### src/rtl/branch_resolve_unit_pkg.sv
`default_nettype none
// ============================================================================
// Module      : branch_resolve_unit_pkg
// Description : Shared CPU constants for the branch resolve unit. Holds the
//               B-type funct3 encodings, the control-flow op enum and the
//               registered result record.
// Revision    : 1.0 - initial release
// ============================================================================
package branch_resolve_unit_pkg;

  // Widest supported XLEN. The result record is sized for it so that one
  // struct serves both RV32 and RV64 builds.
  localparam int XLEN_MAX = 64;

  // B-type branch conditions (funct3)
  localparam logic [2:0] BEQ  = 3'b000;
  localparam logic [2:0] BNE  = 3'b001;
  localparam logic [2:0] BLT  = 3'b100;
  localparam logic [2:0] BGE  = 3'b101;
  localparam logic [2:0] BLTU = 3'b110;
  localparam logic [2:0] BGEU = 3'b111;

  typedef enum logic [1:0] {
    CF_NONE = 2'd0,
    CF_BR   = 2'd1,
    CF_JAL  = 2'd2,
    CF_JALR = 2'd3
  } cf_op_t;

  typedef struct packed {
    logic                taken;
    logic [XLEN_MAX-1:0] target;
    logic [XLEN_MAX-1:0] link;
    logic                mispredict;
    logic                misalign;
  } br_result_t;

endpackage
`default_nettype wire

### src/rtl/branch_resolve_unit_if.sv
`default_nettype none
// ============================================================================
// Module      : branch_resolve_unit_if
// Description : Request/result handshake bundle of the branch resolve unit.
//               slave = the unit, master = the issue stage / consumer side.
// Revision    : 1.0 - initial release
// ============================================================================
interface branch_resolve_unit_if
  import branch_resolve_unit_pkg::*;
#(
  parameter int XLEN = 64
) ();

  // request side
  logic            in_valid_i;
  logic            in_ready_o;
  logic [XLEN-1:0] pc_i;
  logic [XLEN-1:0] opr_a_i;
  logic [XLEN-1:0] opr_b_i;
  logic [XLEN-1:0] imm_i;
  cf_op_t          op_i;
  logic [2:0]      funct3_i;
  logic            pred_taken_i;
  logic [XLEN-1:0] pred_target_i;

  // result side
  logic            out_valid_o;
  logic            out_ready_i;
  logic            taken_o;
  logic [XLEN-1:0] target_o;
  logic [XLEN-1:0] link_o;
  logic            mispredict_o;
  logic [XLEN-1:0] redirect_pc_o;
  logic            misalign_o;

  modport slave (
    input  in_valid_i, pc_i, opr_a_i, opr_b_i, imm_i, op_i, funct3_i,
           pred_taken_i, pred_target_i, out_ready_i,
    output in_ready_o, out_valid_o, taken_o, target_o, link_o,
           mispredict_o, redirect_pc_o, misalign_o
  );

  modport master (
    output in_valid_i, pc_i, opr_a_i, opr_b_i, imm_i, op_i, funct3_i,
           pred_taken_i, pred_target_i, out_ready_i,
    input  in_ready_o, out_valid_o, taken_o, target_o, link_o,
           mispredict_o, redirect_pc_o, misalign_o
  );

endinterface
`default_nettype wire

### src/rtl/branch_resolve_unit_cond.sv
`default_nettype none
// ============================================================================
// Module      : branch_cond_eval
// Description : Combinational B-type condition evaluator (funct3, a, b ->
//               taken). Reserved encodings 010/011 resolve not-taken.
// Revision    : 1.0 - initial release
// ============================================================================
module branch_cond_eval
  import branch_resolve_unit_pkg::*;
#(
  parameter int XLEN = 64
) (
  input  logic [2:0]      funct3_i,
  input  logic [XLEN-1:0] a_i,
  input  logic [XLEN-1:0] b_i,
  output logic            taken_o
);

  // Select the comparison named by funct3
  always_comb begin
    taken_o = 1'b0;
    case (funct3_i)
      BEQ:     taken_o = (a_i == b_i);
      BNE:     taken_o = (a_i != b_i);
      BLT:     taken_o = ($signed(a_i) <  $signed(b_i));
      BGE:     taken_o = ($signed(a_i) >= $signed(b_i));
      BLTU:    taken_o = (a_i <  b_i);
      BGEU:    taken_o = (a_i >= b_i);
      default: taken_o = 1'b0;
    endcase
  end

endmodule
`default_nettype wire

### src/rtl/branch_resolve_unit.sv
`default_nettype none
// ============================================================================
// Module      : branch_resolve_unit
// Description : One-stage registered branch/jump resolver. Computes taken,
//               target, link, mispredict and misalign, holds them in an
//               output register under valid/ready, and keeps saturating
//               handoff / mispredict counters.
// Revision    : 1.0 - initial release
// ============================================================================
module branch_resolve_unit
  import branch_resolve_unit_pkg::*;
#(
  parameter int XLEN  = 64,
  parameter int HAS_C = 0,
  parameter int CNT_W = 32
) (
  input  logic                 clk,
  input  logic                 resetn,
  input  logic                 flush_i,
  input  logic                 stat_clr_i,
  branch_resolve_unit_if.slave bus,
  output logic [CNT_W-1:0]     br_cnt_o,
  output logic [CNT_W-1:0]     mispred_cnt_o
);

  logic            cond_taken;
  logic [XLEN-1:0] pc_sum;
  logic [XLEN-1:0] jalr_sum;
  logic [XLEN-1:0] target_d;
  logic [XLEN-1:0] link_d;
  logic            taken_d;
  logic            misalign_d;
  logic            mispred_raw;
  logic            accept;
  logic            handoff;
  br_result_t      res_d;
  br_result_t      res_q;
  logic            valid_q;
  logic [CNT_W-1:0] br_cnt_q;
  logic [CNT_W-1:0] mispred_cnt_q;

  branch_cond_eval #(.XLEN(XLEN)) u_cond (
    .funct3_i (bus.funct3_i),
    .a_i      (bus.opr_a_i),
    .b_i      (bus.opr_b_i),
    .taken_o  (cond_taken)
  );

  // All adders wrap modulo 2^XLEN
  assign pc_sum   = bus.pc_i + bus.imm_i;
  assign jalr_sum = bus.opr_a_i + bus.imm_i;
  assign link_d   = bus.pc_i + XLEN'(4);

  // Decode op into taken and target
  always_comb begin
    taken_d  = 1'b0;
    target_d = pc_sum;
    case (bus.op_i)
      CF_BR:   taken_d = cond_taken;
      CF_JAL:  taken_d = 1'b1;
      CF_JALR: begin
        taken_d  = 1'b1;
        target_d = {jalr_sum[XLEN-1:1], 1'b0};
      end
      default: taken_d = 1'b0;
    endcase
  end

  // Without compressed instructions a taken target must be word aligned;
  // with them bit 0 is always clear so nothing can be misaligned.
  generate
    if (HAS_C == 0) begin : g_align4
      assign misalign_d = taken_d & target_d[1];
    end else begin : g_align2
      assign misalign_d = 1'b0;
    end
  endgenerate

  assign mispred_raw = (taken_d != bus.pred_taken_i) |
                       (taken_d & bus.pred_taken_i & (target_d != bus.pred_target_i));

  // A misaligned target traps instead of redirecting, so it is never a mispredict
  assign res_d = '{taken:      taken_d,
                   target:     XLEN_MAX'(target_d),
                   link:       XLEN_MAX'(link_d),
                   mispredict: mispred_raw & ~misalign_d,
                   misalign:   misalign_d};

  assign bus.in_ready_o = ~flush_i & (~valid_q | bus.out_ready_i);
  assign accept         = bus.in_valid_i & bus.in_ready_o;
  assign handoff        = valid_q & bus.out_ready_i;

  // Output pipeline register: load on accept, drain on handoff, drop on flush
  always_ff @(posedge clk or negedge resetn) begin
    if (!resetn) begin
      valid_q <= 1'b0;
      res_q   <= '0;
    end else if (flush_i) begin
      valid_q <= 1'b0;
    end else if (accept) begin
      valid_q <= 1'b1;
      res_q   <= res_d;
    end else if (bus.out_ready_i) begin
      valid_q <= 1'b0;
    end
  end

  // Saturating statistics; clear takes priority over a same-cycle handoff
  always_ff @(posedge clk or negedge resetn) begin
    if (!resetn) begin
      br_cnt_q      <= '0;
      mispred_cnt_q <= '0;
    end else if (stat_clr_i) begin
      br_cnt_q      <= '0;
      mispred_cnt_q <= '0;
    end else if (handoff) begin
      if (br_cnt_q != '1)
        br_cnt_q <= br_cnt_q + CNT_W'(1);
      if (res_q.mispredict && (mispred_cnt_q != '1))
        mispred_cnt_q <= mispred_cnt_q + CNT_W'(1);
    end
  end

  assign bus.out_valid_o   = valid_q;
  assign bus.taken_o       = res_q.taken;
  assign bus.target_o      = res_q.target[XLEN-1:0];
  assign bus.link_o        = res_q.link[XLEN-1:0];
  assign bus.mispredict_o  = res_q.mispredict;
  assign bus.misalign_o    = res_q.misalign;
  assign bus.redirect_pc_o = res_q.taken ? res_q.target[XLEN-1:0] : res_q.link[XLEN-1:0];
  assign br_cnt_o          = br_cnt_q;
  assign mispred_cnt_o     = mispred_cnt_q;

endmodule
`default_nettype wire

### src/flat_wrapper.sv
// flat-port wrapper written by rule: the top's interface ports become plain ports
module branch_resolve_unit_flat import branch_resolve_unit_pkg::*;
#(
  parameter int XLEN  = 64,
  parameter int HAS_C = 0,
  parameter int CNT_W = 32
)
  (clk, resetn, flush_i, stat_clr_i, br_cnt_o, mispred_cnt_o, bus_in_valid_i, bus_pc_i, bus_opr_a_i, bus_opr_b_i, bus_imm_i, bus_op_i, bus_funct3_i, bus_pred_taken_i, bus_pred_target_i, bus_out_ready_i, bus_in_ready_o, bus_out_valid_o, bus_taken_o, bus_target_o, bus_link_o, bus_mispredict_o, bus_redirect_pc_o, bus_misalign_o);
  branch_resolve_unit_if #(.XLEN(XLEN)) bus_i ();
  input  logic clk;
  input  logic resetn;
  input  logic flush_i;
  input  logic stat_clr_i;
  output logic [CNT_W-1:0] br_cnt_o;
  output logic [CNT_W-1:0] mispred_cnt_o;
  input wire logic [$bits(bus_i.in_valid_i)-1:0] bus_in_valid_i;
  input wire logic [$bits(bus_i.pc_i)-1:0] bus_pc_i;
  input wire logic [$bits(bus_i.opr_a_i)-1:0] bus_opr_a_i;
  input wire logic [$bits(bus_i.opr_b_i)-1:0] bus_opr_b_i;
  input wire logic [$bits(bus_i.imm_i)-1:0] bus_imm_i;
  input wire logic [$bits(bus_i.op_i)-1:0] bus_op_i;
  input wire logic [$bits(bus_i.funct3_i)-1:0] bus_funct3_i;
  input wire logic [$bits(bus_i.pred_taken_i)-1:0] bus_pred_taken_i;
  input wire logic [$bits(bus_i.pred_target_i)-1:0] bus_pred_target_i;
  input wire logic [$bits(bus_i.out_ready_i)-1:0] bus_out_ready_i;
  output wire logic [$bits(bus_i.in_ready_o)-1:0] bus_in_ready_o;
  output wire logic [$bits(bus_i.out_valid_o)-1:0] bus_out_valid_o;
  output wire logic [$bits(bus_i.taken_o)-1:0] bus_taken_o;
  output wire logic [$bits(bus_i.target_o)-1:0] bus_target_o;
  output wire logic [$bits(bus_i.link_o)-1:0] bus_link_o;
  output wire logic [$bits(bus_i.mispredict_o)-1:0] bus_mispredict_o;
  output wire logic [$bits(bus_i.redirect_pc_o)-1:0] bus_redirect_pc_o;
  output wire logic [$bits(bus_i.misalign_o)-1:0] bus_misalign_o;
  assign bus_i.in_valid_i = bus_in_valid_i;
  assign bus_i.pc_i = bus_pc_i;
  assign bus_i.opr_a_i = bus_opr_a_i;
  assign bus_i.opr_b_i = bus_opr_b_i;
  assign bus_i.imm_i = bus_imm_i;
  assign bus_i.op_i = bus_op_i;
  assign bus_i.funct3_i = bus_funct3_i;
  assign bus_i.pred_taken_i = bus_pred_taken_i;
  assign bus_i.pred_target_i = bus_pred_target_i;
  assign bus_i.out_ready_i = bus_out_ready_i;
  assign bus_in_ready_o = bus_i.in_ready_o;
  assign bus_out_valid_o = bus_i.out_valid_o;
  assign bus_taken_o = bus_i.taken_o;
  assign bus_target_o = bus_i.target_o;
  assign bus_link_o = bus_i.link_o;
  assign bus_mispredict_o = bus_i.mispredict_o;
  assign bus_redirect_pc_o = bus_i.redirect_pc_o;
  assign bus_misalign_o = bus_i.misalign_o;
  branch_resolve_unit #(.XLEN(XLEN), .HAS_C(HAS_C), .CNT_W(CNT_W)) u_core (.clk(clk), .resetn(resetn), .flush_i(flush_i), .stat_clr_i(stat_clr_i), .bus(bus_i), .br_cnt_o(br_cnt_o), .mispred_cnt_o(mispred_cnt_o));
endmodule
### config.mk
export PLATFORM = asap7
export DESIGN_NAME = branch_resolve_unit_flat
export DESIGN_NICKNAME = d
export VERILOG_FILES = /design/src/rtl/branch_resolve_unit_pkg.sv /design/src/rtl/branch_resolve_unit_if.sv /design/src/rtl/branch_resolve_unit_cond.sv /design/src/rtl/branch_resolve_unit.sv /design/src/flat_wrapper.sv
export SDC_FILE = /design/constraint.sdc
export NUM_CORES = 1
export LEC_CHECK = 0
export ABC_AREA = 0
export BUFFER_PORTS_ARGS = -buffer_cell BUFx2_ASAP7_75t_R
export CORE_MARGIN = 1
export CORE_UTILIZATION = 63
export CORNER = TC
export DETAILED_ROUTE_END_ITERATION = 7
export PLACE_DENSITY = 0.93
export SETUP_SLACK_MARGIN = 30.0
export SYNTH_ARGS = -nofsm -noshare
export SYNTH_HDL_FRONTEND = slang
export SYNTH_SLANG_ARGS = --single-unit
### constraint.sdc
# times in ps, capacitances in fF
create_clock -name clk -period 1855 [get_ports clk]
set_input_delay 278.25 -clock clk [delete_from_list [all_inputs] [get_ports clk]]
set_output_delay 278.25 -clock clk [all_outputs]
set_load 5 [all_outputs]
==> results.json, run 1 <==
{
  "core_area_um2": 692,
  "drv_slew": 0,
  "grt_pass1_vias": 34200,
  "crit_chain": "BUFx2 > AND2x2 > BUFx3 > OA211x2 > XNOR2x2 > AO21x1 > OR4x1 > OR5x1 > OR4x1 > OR5x1 > OR4x1 > OR5x1 > OA31x2",
  "p_leak_uw": 0.370,
  "path_buf_inv": 2,
  "worst_slew_pin_slew_ps": 301,
  "fin_crit_ps": 897,
  "die_h_um": 28.4,
  "regArea_um2": 74.3,
  "min_period_over_period_pct": 48.4,
  "peakVddDrop_uv": 1300,
  "drive_above_1_share_pct": 48.0,
  "synth.avg_cell_area_um2": 0.117,
  "grt_pass1_wl_um": 19100,
  "synth_cell_types": 44,
  "cts_tree": "built",
  "power_density_nw_per_um2": 1360,
  "critPathLaunchType": "input port",
  "multi_input_area_um2": 333,
  "gp_congestion": 0.654,
  "grt-ovfl-total": 0,
  "path_clk_slew_ps": 15,
  "endpoint_kind": "flip-flop",
  "wirelength_um": 13400,
  "start_util_pct": 63.7,
  "cp_slowest_cell": "BUFx3",
  "synth_area_um2": 441,
  "hp-start": "u_core.bus.target_o[1]$_DFFE_PN0P_",
  "worst-endpoint-arrival_ps": 964,
  "layout_commonest_cell": "BUFx2",
  "cts.path.max_buffers": 2,
  "slew_headroom_pct": 5.83,
  "setup_violations": 0,
  "portBuffers": 592,
  "rsz0062_at_grt": "false",
  "stdcell_count": 4592,
  "ctsRootBufferMaster": "BUFx8",
  "io_pins": 593,
  "drt_first_pass_iters": 5,
  "crit_path_max_fanout": 69,
  "postLayoutCoreUtil_pct": 70.9,
  "m2Wirelength_um": 3700,
  "rows": 97,
  "num_antenna_cells": 0,
  "setup_tns_ps": 0,
  "synth-seq-cells": 196,
  "cts.sinks": 196,
  "vias_per_cell": 8.55,
  "area_growth_pct": 11.3,
  "fmax_mhz": 1110,
  "clk_latency_ps": 82,
  "synth_warnings": 1,
  "cpPeakStageDelay_ps": 107,
  "grt.total_usage_pct": 19.0,
  "cts_resized": 0,
  "cts_hold_buf": 0,
  "drc": 0,
  "placed_cells": 4559,
  "ant_nets": 0,
  "vias": 39300,
  "fin_skew_ps": 9.11,
  "startpoint": "bus_op_i[0]",
  "path_class": "in2reg",
  "routed-wl-m4_um": 2800,
  "wl_m3_um": 6010,
  "cts.htree.levels": 4,
  "async_flop_share_pct": 100,
  "postCtsSetupRepairBufs": 0,
  "finalHoldViolCount": 0,
  "cts_made_buffers": 17,
  "grt_start_max_net_pins": 129,
  "drtIter0Drc": 946,
  "cp.required_ps": 1921,
  "path_delay_family": "simple AND/OR/NAND/NOR gates",
  "wl_per_cell_um": 2.92,
  "holdCritPathClass": "reg2reg",
  "n_fill_cell": 3596,
  "synthCells": 3766,
  "yosysSeqAreaShare_pct": 16.9,
  "timing.rr.start": "u_core.br_cnt_o[15]$_DFFE_PN0P_",
  "status": "complete, no violations",
  "dieArea_um2": 809,
  "drv_cap": 0,
  "hpwl_um": 11300,
  "finalNetCount": 4670,
  "yosys_most_used_dff": "DFFASRHQNx1",
  "mostFrequentLayoutCells": "BUFx2 (593), AND2x2 (379), AO21x1 (362)",
  "die_x_um": 28.4
}
## where the power goes
| group | switching, µW | total [µW] | internal (µW) | leakage [µW] |
|---|---|---|---|---|
| Sequential | 8.63 | 126 | 117 | 0.0328 |
| Combinational | 228 | 415 | 187 | 0.327 |
| Clock | 54.4 | 124 | 69.5 | 0.0105 |
| Total | 291 | 665 | 373 | 0.370 |
## sequential cells by signal, indices dropped and copies added, names as in the netlist
name,count
u_core.bus.link_o,64
u_core.bus.misalign_o,1
u_core.bus.mispredict_o,1
u_core.mispred_cnt_o,32
u_core.bus.taken_o,1
u_core.br_cnt_o,32
u_core.bus.out_valid_o,1
u_core.bus.target_o,64
## cell type report
type,instances,area share [%]
Tap cell,243,1.45
Sequential cell,196,15.2
Tie cell,196,1.75
Multi-Input combinational cell,2968,67.9
Timing Repair Buffer,604,9.13
Inverter,353,3.15
Clock buffer,21,1.19
Clock inverter,11,0.315
## cell families after synthesis
kind of cell | synth area share, %
other cells | 0.00993
fa+ha+maj | 4.77
compound gates | 25.8
flops | 16.9
simple gates | 28.7
xor+xnor | 16.2
buf+inv | 7.63
## final timing paths
path / to / slack (ps) / depth (start not counted)
max in group asynchronous: u_core.bus.target_o[41]$_DFFE_PN0P_ / 1431 / 3
worst max-delay path: u_core.bus.mispredict_o$_DFFE_PN0P_ / 958 / 13
min in group asynchronous: u_core.bus.target_o[3]$_DFFE_PN0P_ / 204 / 1
worst max register to register: u_core.br_cnt_o[26]$_DFFE_PN0P_ / 1267 / 14
worst min register to register: u_core.bus.target_o[1]$_DFFE_PN0P_ / 60 / 1
worst min-delay path: u_core.bus.target_o[1]$_DFFE_PN0P_ / 60 / 1
## Yosys cell counts, drive strengths merged (63+ instances only)
| master | count | area [µm²] |
|---|---|---|
| OR2 | 106 | 9.27 |
| OA21 | 220 | 22.5 |
| OAI21 | 67 | 7.81 |
| XOR2 | 194 | 31.2 |
| AND3 | 216 | 19.0 |
| NAND2 | 225 | 19.7 |
| AND2 | 380 | 33.3 |
| BUF | 248 | 18.2 |
| NOR2 | 78 | 6.82 |
| XNOR2 | 252 | 40.4 |
| OR3 | 106 | 9.27 |
| AO21 | 362 | 31.7 |
| DFFASRHQN | 196 | 74.3 |
| OA211 | 85 | 9.91 |
| MAJ | 157 | 20.6 |
| AND4 | 122 | 12.5 |
| AOI21 | 63 | 7.35 |
| AO221 | 73 | 10.6 |
| INV | 353 | 15.4 |
## stage by stage
step	instance area, µm²	power (µW)	worst slack, ps	hold WS [ps]
after floorplan	449	452	996	54.8
after global placement	482	533	898	57.0
after detailed placement	482	537	886	59.9
after CTS	490	660	965	59.5
after global routing	490	680	949	61.9
final	490	665	958	59.6
## layer usage
layer	track usage [%]	vias to the layer above	part of all wire, %
M4	8.14	528	21
M6	0	2	0.067
M7	0	-	0
M3	36.4	4065	45
M5	7.14	8	6.5
M2	41.9	20600	28
M1	-	14000	-
No activity file was read; power rests on OpenSTA's default activity.
==> run 2: changes to the inputs <==
- CORE_UTILIZATION: 63 -> 53
- PLACE_DENSITY: 0.93 -> 0.84
- clock period: 1855 -> 730 ps (I/O delays scaled with it)
==> run 2 against run 1 <==
  * Register-to-register slack lost 1100 ps
  * Largest cell class unchanged
  * Flip-flop and latch count is the same
  * Clock-buffer cell count shrank 1
  * Hold slack lost 19 ps
  * Non-clock buffer count grew 60
  * Sequential share of layout area shrank 0.16 points
  * Die area grew 17%
  * Wire length grew 4.5%
  * Clock power grew 150%
  * Critical path depth grew 4
==> results.json, run 2 (synthesized netlist as in run 1, its figures left out) <==
{
  "regArea_um2": 74.3,
  "critPathLaunchType": "input port",
  "rows": 106,
  "fin_skew_ps": 7.58,
  "area_growth_pct": 12.4,
  "n_fill_cell": 4520,
  "pre_cts_ws_ps": 6.73,
  "ant_nets": 0,
  "endpoint_kind": "flip-flop",
  "grt_pass1_vias": 34100,
  "hpwl_um": 12000,
  "cts.htree.levels": 4,
  "rsz0062_at_grt": "false",
  "wl_per_cell_um": 2.99,
  "slew_headroom_pct": 2.02,
  "power_density_nw_per_um2": 3410,
  "hold_ws_ps": 40.9,
  "cts.path.max_buffers": 2,
  "drtIter0Drc": 1229,
  "holdCritPathClass": "in2async",
  "grt.total_usage_pct": 17.0,
  "die_x_um": 30.8,
  "cts_made_buffers": 17,
  "placed_cells": 4643,
  "setup_ws_ps": 81.2,
  "clk_latency_ps": 81,
  "cp_common_cell": "OR5x1",
  "core_area_um2": 824,
  "wirelength_um": 14000,
  "worst-endpoint-arrival_ps": 715,
  "vias": 39300,
  "p_leak_uw": 0.376,
  "crit_chain": "BUFx2 > AND2x2 > FAx1 > INVx1 > AO21x1 > AO21x1 > AND2x2 > XNOR2x2 > AO221x1 > XNOR2x2 > OR5x1 > OR5x1 > OR4x1 > OR5x1 > OR4x1 > OR5x1 > OA31x2",
  "start_util_pct": 53.5,
  "cts_tree": "built",
  "fin_crit_ps": 649,
  "grt_start_max_net_pins": 134,
  "status": "complete, no violations",
  "cts_resized": 0,
  "cp.required_ps": 797,
  "io_pins": 593,
  "die_h_um": 30.8,
  "drv_slew": 0,
  "postCtsSetupRepairBufs": 0,
  "grt-ovfl-total": 0,
  "portBuffers": 592,
  "setup_violations": 0,
  "drc": 0,
  "grt_pass1_wl_um": 20000,
  "gp_congestion": 0.674,
  "finalHoldViolCount": 0,
  "wl_m3_um": 6210,
  "ctsRootBufferMaster": "BUFx8",
  "peakVddDrop_uv": 2350,
  "setup_tns_ps": 0,
  "m2Wirelength_um": 4360,
  "cpPeakStageDelay_ps": 54,
  "min_period_over_period_pct": 88.9,
  "cp_slowest_cell": "OR5x1",
  "finalNetCount": 4730,
  "drt_first_pass_iters": 4,
  "drive_above_1_share_pct": 48.7,
  "crit_path_max_fanout": 4,
  "cts_hold_buf": 0,
  "cts.sinks": 196,
  "mostFrequentLayoutCells": "BUFx2 (593), AND2x2 (379), AO21x1 (362)",
  "drv_cap": 0,
  "dieArea_um2": 951,
  "path_clk_slew_ps": 14,
  "multi_input_area_um2": 333,
  "vias_per_cell": 8.42,
  "path_class": "in2reg",
  "layout_commonest_cell": "BUFx2",
  "num_antenna_cells": 0,
  "rrSetupSlack_ps": 153,
  "top_layer_used": "M6",
  "worst_slew_pin_slew_ps": 314,
  "stdcell_count": 4673,
  "routed-wl-m4_um": 2490,
  "fmax_mhz": 1540
}
==> run 2: layout make-up <==
type | count | area share [%]
Timing Repair Buffer | 664 | 10.1
Clock buffer | 20 | 1.14
Sequential cell | 196 | 15.0
Tie cell | 196 | 1.73
Inverter | 353 | 3.12
Multi-Input combinational cell | 2968 | 67.2
Clock inverter | 10 | 0.194
Tap cell | 266 | 1.57
==> run 2: power breakdown <==
group | total, µW | internal, µW | leakage, µW | switching, µW
Clock | 304 | 170 | 0.00998 | 134
Sequential | 322 | 298 | 0.0328 | 24.0
Combinational | 1070 | 481 | 0.334 | 584
Total | 1690 | 949 | 0.376 | 742
==> run 2: stage by stage <==
stage / util (%) / power, µW / area, µm²
finish: 60.1 / 1690 / 495
global route: 60.1 / 1730 / 495
CTS: 60.1 / 1680 / 495
detailed placement: 59.3 / 1380 / 489
global placement: 59.3 / 1370 / 489
floorplan: - / 1150 / 449
==> run 2: worst paths after layout <==
path / from / to / depth (start not counted)
hold reg to reg: u_core.bus.target_o[1]$_DFFE_PN0P_ / u_core.bus.target_o[1]$_DFFE_PN0P_ / 1
hold / removal: resetn / u_core.bus.link_o[2]$_DFFE_PN0P_ / 1
setup / recovery: bus_imm_i[0] / u_core.bus.mispredict_o$_DFFE_PN0P_ / 17
max in group asynchronous: resetn / u_core.bus.target_o[61]$_DFFE_PN0P_ / 2
setup reg to reg: u_core.br_cnt_o[2]$_DFFE_PN0P_ / u_core.br_cnt_o[26]$_DFFE_PN0P_ / 14
min in group clk: stat_clr_i / u_core.br_cnt_o[27]$_DFFE_PN0P_ / 2
==> run 2: layer usage <==
metal	GRT usage (%)	vias to the layer above
M2	37.8	21000
M4	7.00	546
M1	-	14200
M5	7.02	4
M3	31.8	3657
M6	0	0
M7	0	-
==> run 2: worst max-delay path, delay by kind of cell <==
family | cells | cell delay [ps]
xor+xnor | 2 | 65
fa+ha+maj | 1 | 38
buf+inv | 2 | 43
simple gates | 8 | 333
compound gates | 4 | 125
==> run 3: changes to the inputs <==
- BUFFER_PORTS_ARGS: -buffer_cell BUFx2_ASAP7_75t_R -> -buffer_cell BUFx3_ASAP7_75t_R
==> run 3 against run 2 <==
  * Power is 3.0% higher
  * Register-to-register slack worse by 4 ps
  * Critical path depth is the same
  * Final area is 1.5% higher
  * Clock power increased by 4%
  * Critical path type unchanged
  * Highest routed layer is now M7
==> results.json, run 3 (synthesized netlist as in run 1, its figures left out) <==
{
  "status": "complete, no violations",
  "cts.path.max_buffers": 2,
  "core_area_um2": 824,
  "cts_hold_buf": 0,
  "hold_depth": 2,
  "crit_chain": "BUFx3 > AND2x2 > FAx1 > INVx1 > OA211x2 > OR4x1 > OA211x2 > NAND2x1 > XNOR2x2 > OR3x1 > OR5x1 > OR5x1 > OR4x1 > OR5x1 > OR4x1 > OR5x1 > OA31x2",
  "peakVddDrop_uv": 2230,
  "n_fill_cell": 4449,
  "setup_violations": 0,
  "wirelength_um": 13900,
  "worst-endpoint-arrival_ps": 721,
  "min_period_over_period_pct": 89.5,
  "drv_slew": 0,
  "p_sw_share_pct": 43.2,
  "p_total_uw": 1740,
  "die_h_um": 30.8,
  "fmax_mhz": 1530,
  "critPathLaunchType": "input port",
  "cp.required_ps": 798,
  "io_pins": 593,
  "reg2regPathDepth": 14,
  "drc": 0,
  "vias_per_cell": 8.42,
  "holdCritPathClass": "in2reg",
  "drtIter0Drc": 1159,
  "grt-ovfl-total": 0,
  "layout_commonest_cell": "BUFx3",
  "setup_tns_ps": 0,
  "ctsRootBufferMaster": "BUFx8",
  "ant_nets": 0,
  "combPwrFrac_pct": 63.4,
  "multi_input_area_um2": 333,
  "cts_made_buffers": 17,
  "endpoint_kind": "flip-flop",
  "gp_congestion": 0.680,
  "num_antenna_cells": 0,
  "drt_first_pass_iters": 4,
  "start_util_pct": 53.5,
  "p_int_uw": 989,
  "grt_pass1_wl_um": 19900,
  "wl_per_cell_um": 2.99,
  "fin_crit_ps": 653,
  "slew_headroom_pct": 2.32,
  "power_density_nw_per_um2": 3470,
  "hold_ws_ps": 42.3,
  "place_area_um2": 494,
  "cts_resized": 0,
  "grt_start_max_net_pins": 120,
  "vias": 39100,
  "mostFrequentLayoutCells": "BUFx3 (625), AND2x2 (379), AO21x1 (362)",
  "path_class": "in2reg",
  "regArea_um2": 74.3,
  "cp_slowest_cell": "OR5x1",
  "clk_latency_ps": 83,
  "finalNetCount": 4698,
  "dieArea_um2": 951,
  "drv_cap": 0,
  "cts.sinks": 196,
  "crit_path_max_fanout": 8,
  "clkPwrFrac_pct": 18.2,
  "pre_cts_ws_ps": 3.61,
  "cts.htree.levels": 4,
  "finalHoldViolCount": 0,
  "hpwl_um": 11800,
  "cp_common_cell": "OR5x1",
  "final_cell_area_um2": 503,
  "grt.total_usage_pct": 16.8,
  "area_growth_pct": 14.1,
  "rows": 106,
  "cts_tree": "built",
  "worst_slew_pin_slew_ps": 313,
  "setup_ws_ps": 76.6,
  "cpPeakStageDelay_ps": 54,
  "drive_above_1_share_pct": 48.3,
  "die_x_um": 30.8,
  "path_clk_slew_ps": 17,
  "switchingPower_uw": 753,
  "p_leak_uw": 0.397,
  "rsz0062_at_grt": "false",
  "pwr-share-seq_pct": 18.4,
  "portBuffers": 592,
  "fin_skew_ps": 8.09,
  "postCtsSetupRepairBufs": 0,
  "grt_pass1_vias": 34000
}
run 3: cell types whose count changed in the layout (fill, tap and decap cells not counted):
cell	delta
BUFx2	-592
INVx5	-4
BUFx3	+560
CKINVDCx6p67	+2
BUFx24	+2
INVx8	+1
INVx6	+3
CKINVDCx5p33	+1
BUFx6f	-3
run 3: path summary, 6_finish.rpt:
| kind | slack (ps) | from | end |
|---|---|---|---|
| max in group asynchronous | 551 | resetn | u_core.bus.link_o[35]$_DFFE_PN0P_ |
| max | 77 | bus_imm_i[0] | u_core.bus.mispredict_o$_DFFE_PN0P_ |
| max reg2reg | 149 | u_core.br_cnt_o[2]$_DFFE_PN0P_ | u_core.br_cnt_o[26]$_DFFE_PN0P_ |
| min | 42 | stat_clr_i | u_core.br_cnt_o[27]$_DFFE_PN0P_ |
| min reg2reg | 57 | u_core.bus.target_o[1]$_DFFE_PN0P_ | u_core.bus.target_o[1]$_DFFE_PN0P_ |
| min in group asynchronous | 51 | resetn | u_core.mispred_cnt_o[19]$_DFFE_PN0P_ |
run 3: final cells by class:
cell class                 count  area share (%)
tap                          266            1.54
tie                          196            1.71
inverter                     353            3.07
multi-input combinational   2968            66.2
clock inverter                13           0.412
sequential                   196            14.8
clock buffer                  19            1.10
timing repair buffer         632            11.2
run 3: metrics by stage:
stage / cells / utilization (%)
3_3_place_gp: 4609 / 60.0
3_5_place_dp: 4609 / 60.0
4_1_cts: 4641 / 60.9
2_1_floorplan: 3961 / -
6_report: 4643 / 61.0
5_1_grt: 4643 / 61.0
run 3: power by group through the flow:
stage               combinational [µW]  sequential, µW  clock [µW]
finish                            1110             320         317
global route                      1140             322         327
CTS                               1090             320         318
detailed placement                1090             325           0
global placement                  1090             324           0
floorplan                          827             322           0
run 3: per-layer routing:
metal | GRT usage [%] | wire length (µm) | vias up
M1 | - | - | 14100
M2 | 37.9 | 4270 | 20900
M3 | 31.6 | 6170 | 3640
M4 | 6.61 | 2540 | 507
M5 | 6.53 | 862 | 6
M6 | 0.00650 | 0 | 6
M7 | 0.360 | 35 | -
run 3: critical path, delay by kind of cell:
kind	cells	cell delay, ps
AO/OA/AOI/OAI	3	103
XOR/XNOR	1	35
adder cells (fa/ha/maj)	1	37
buffers and inverters	2	42
AND/OR/NAND/NOR	10	392
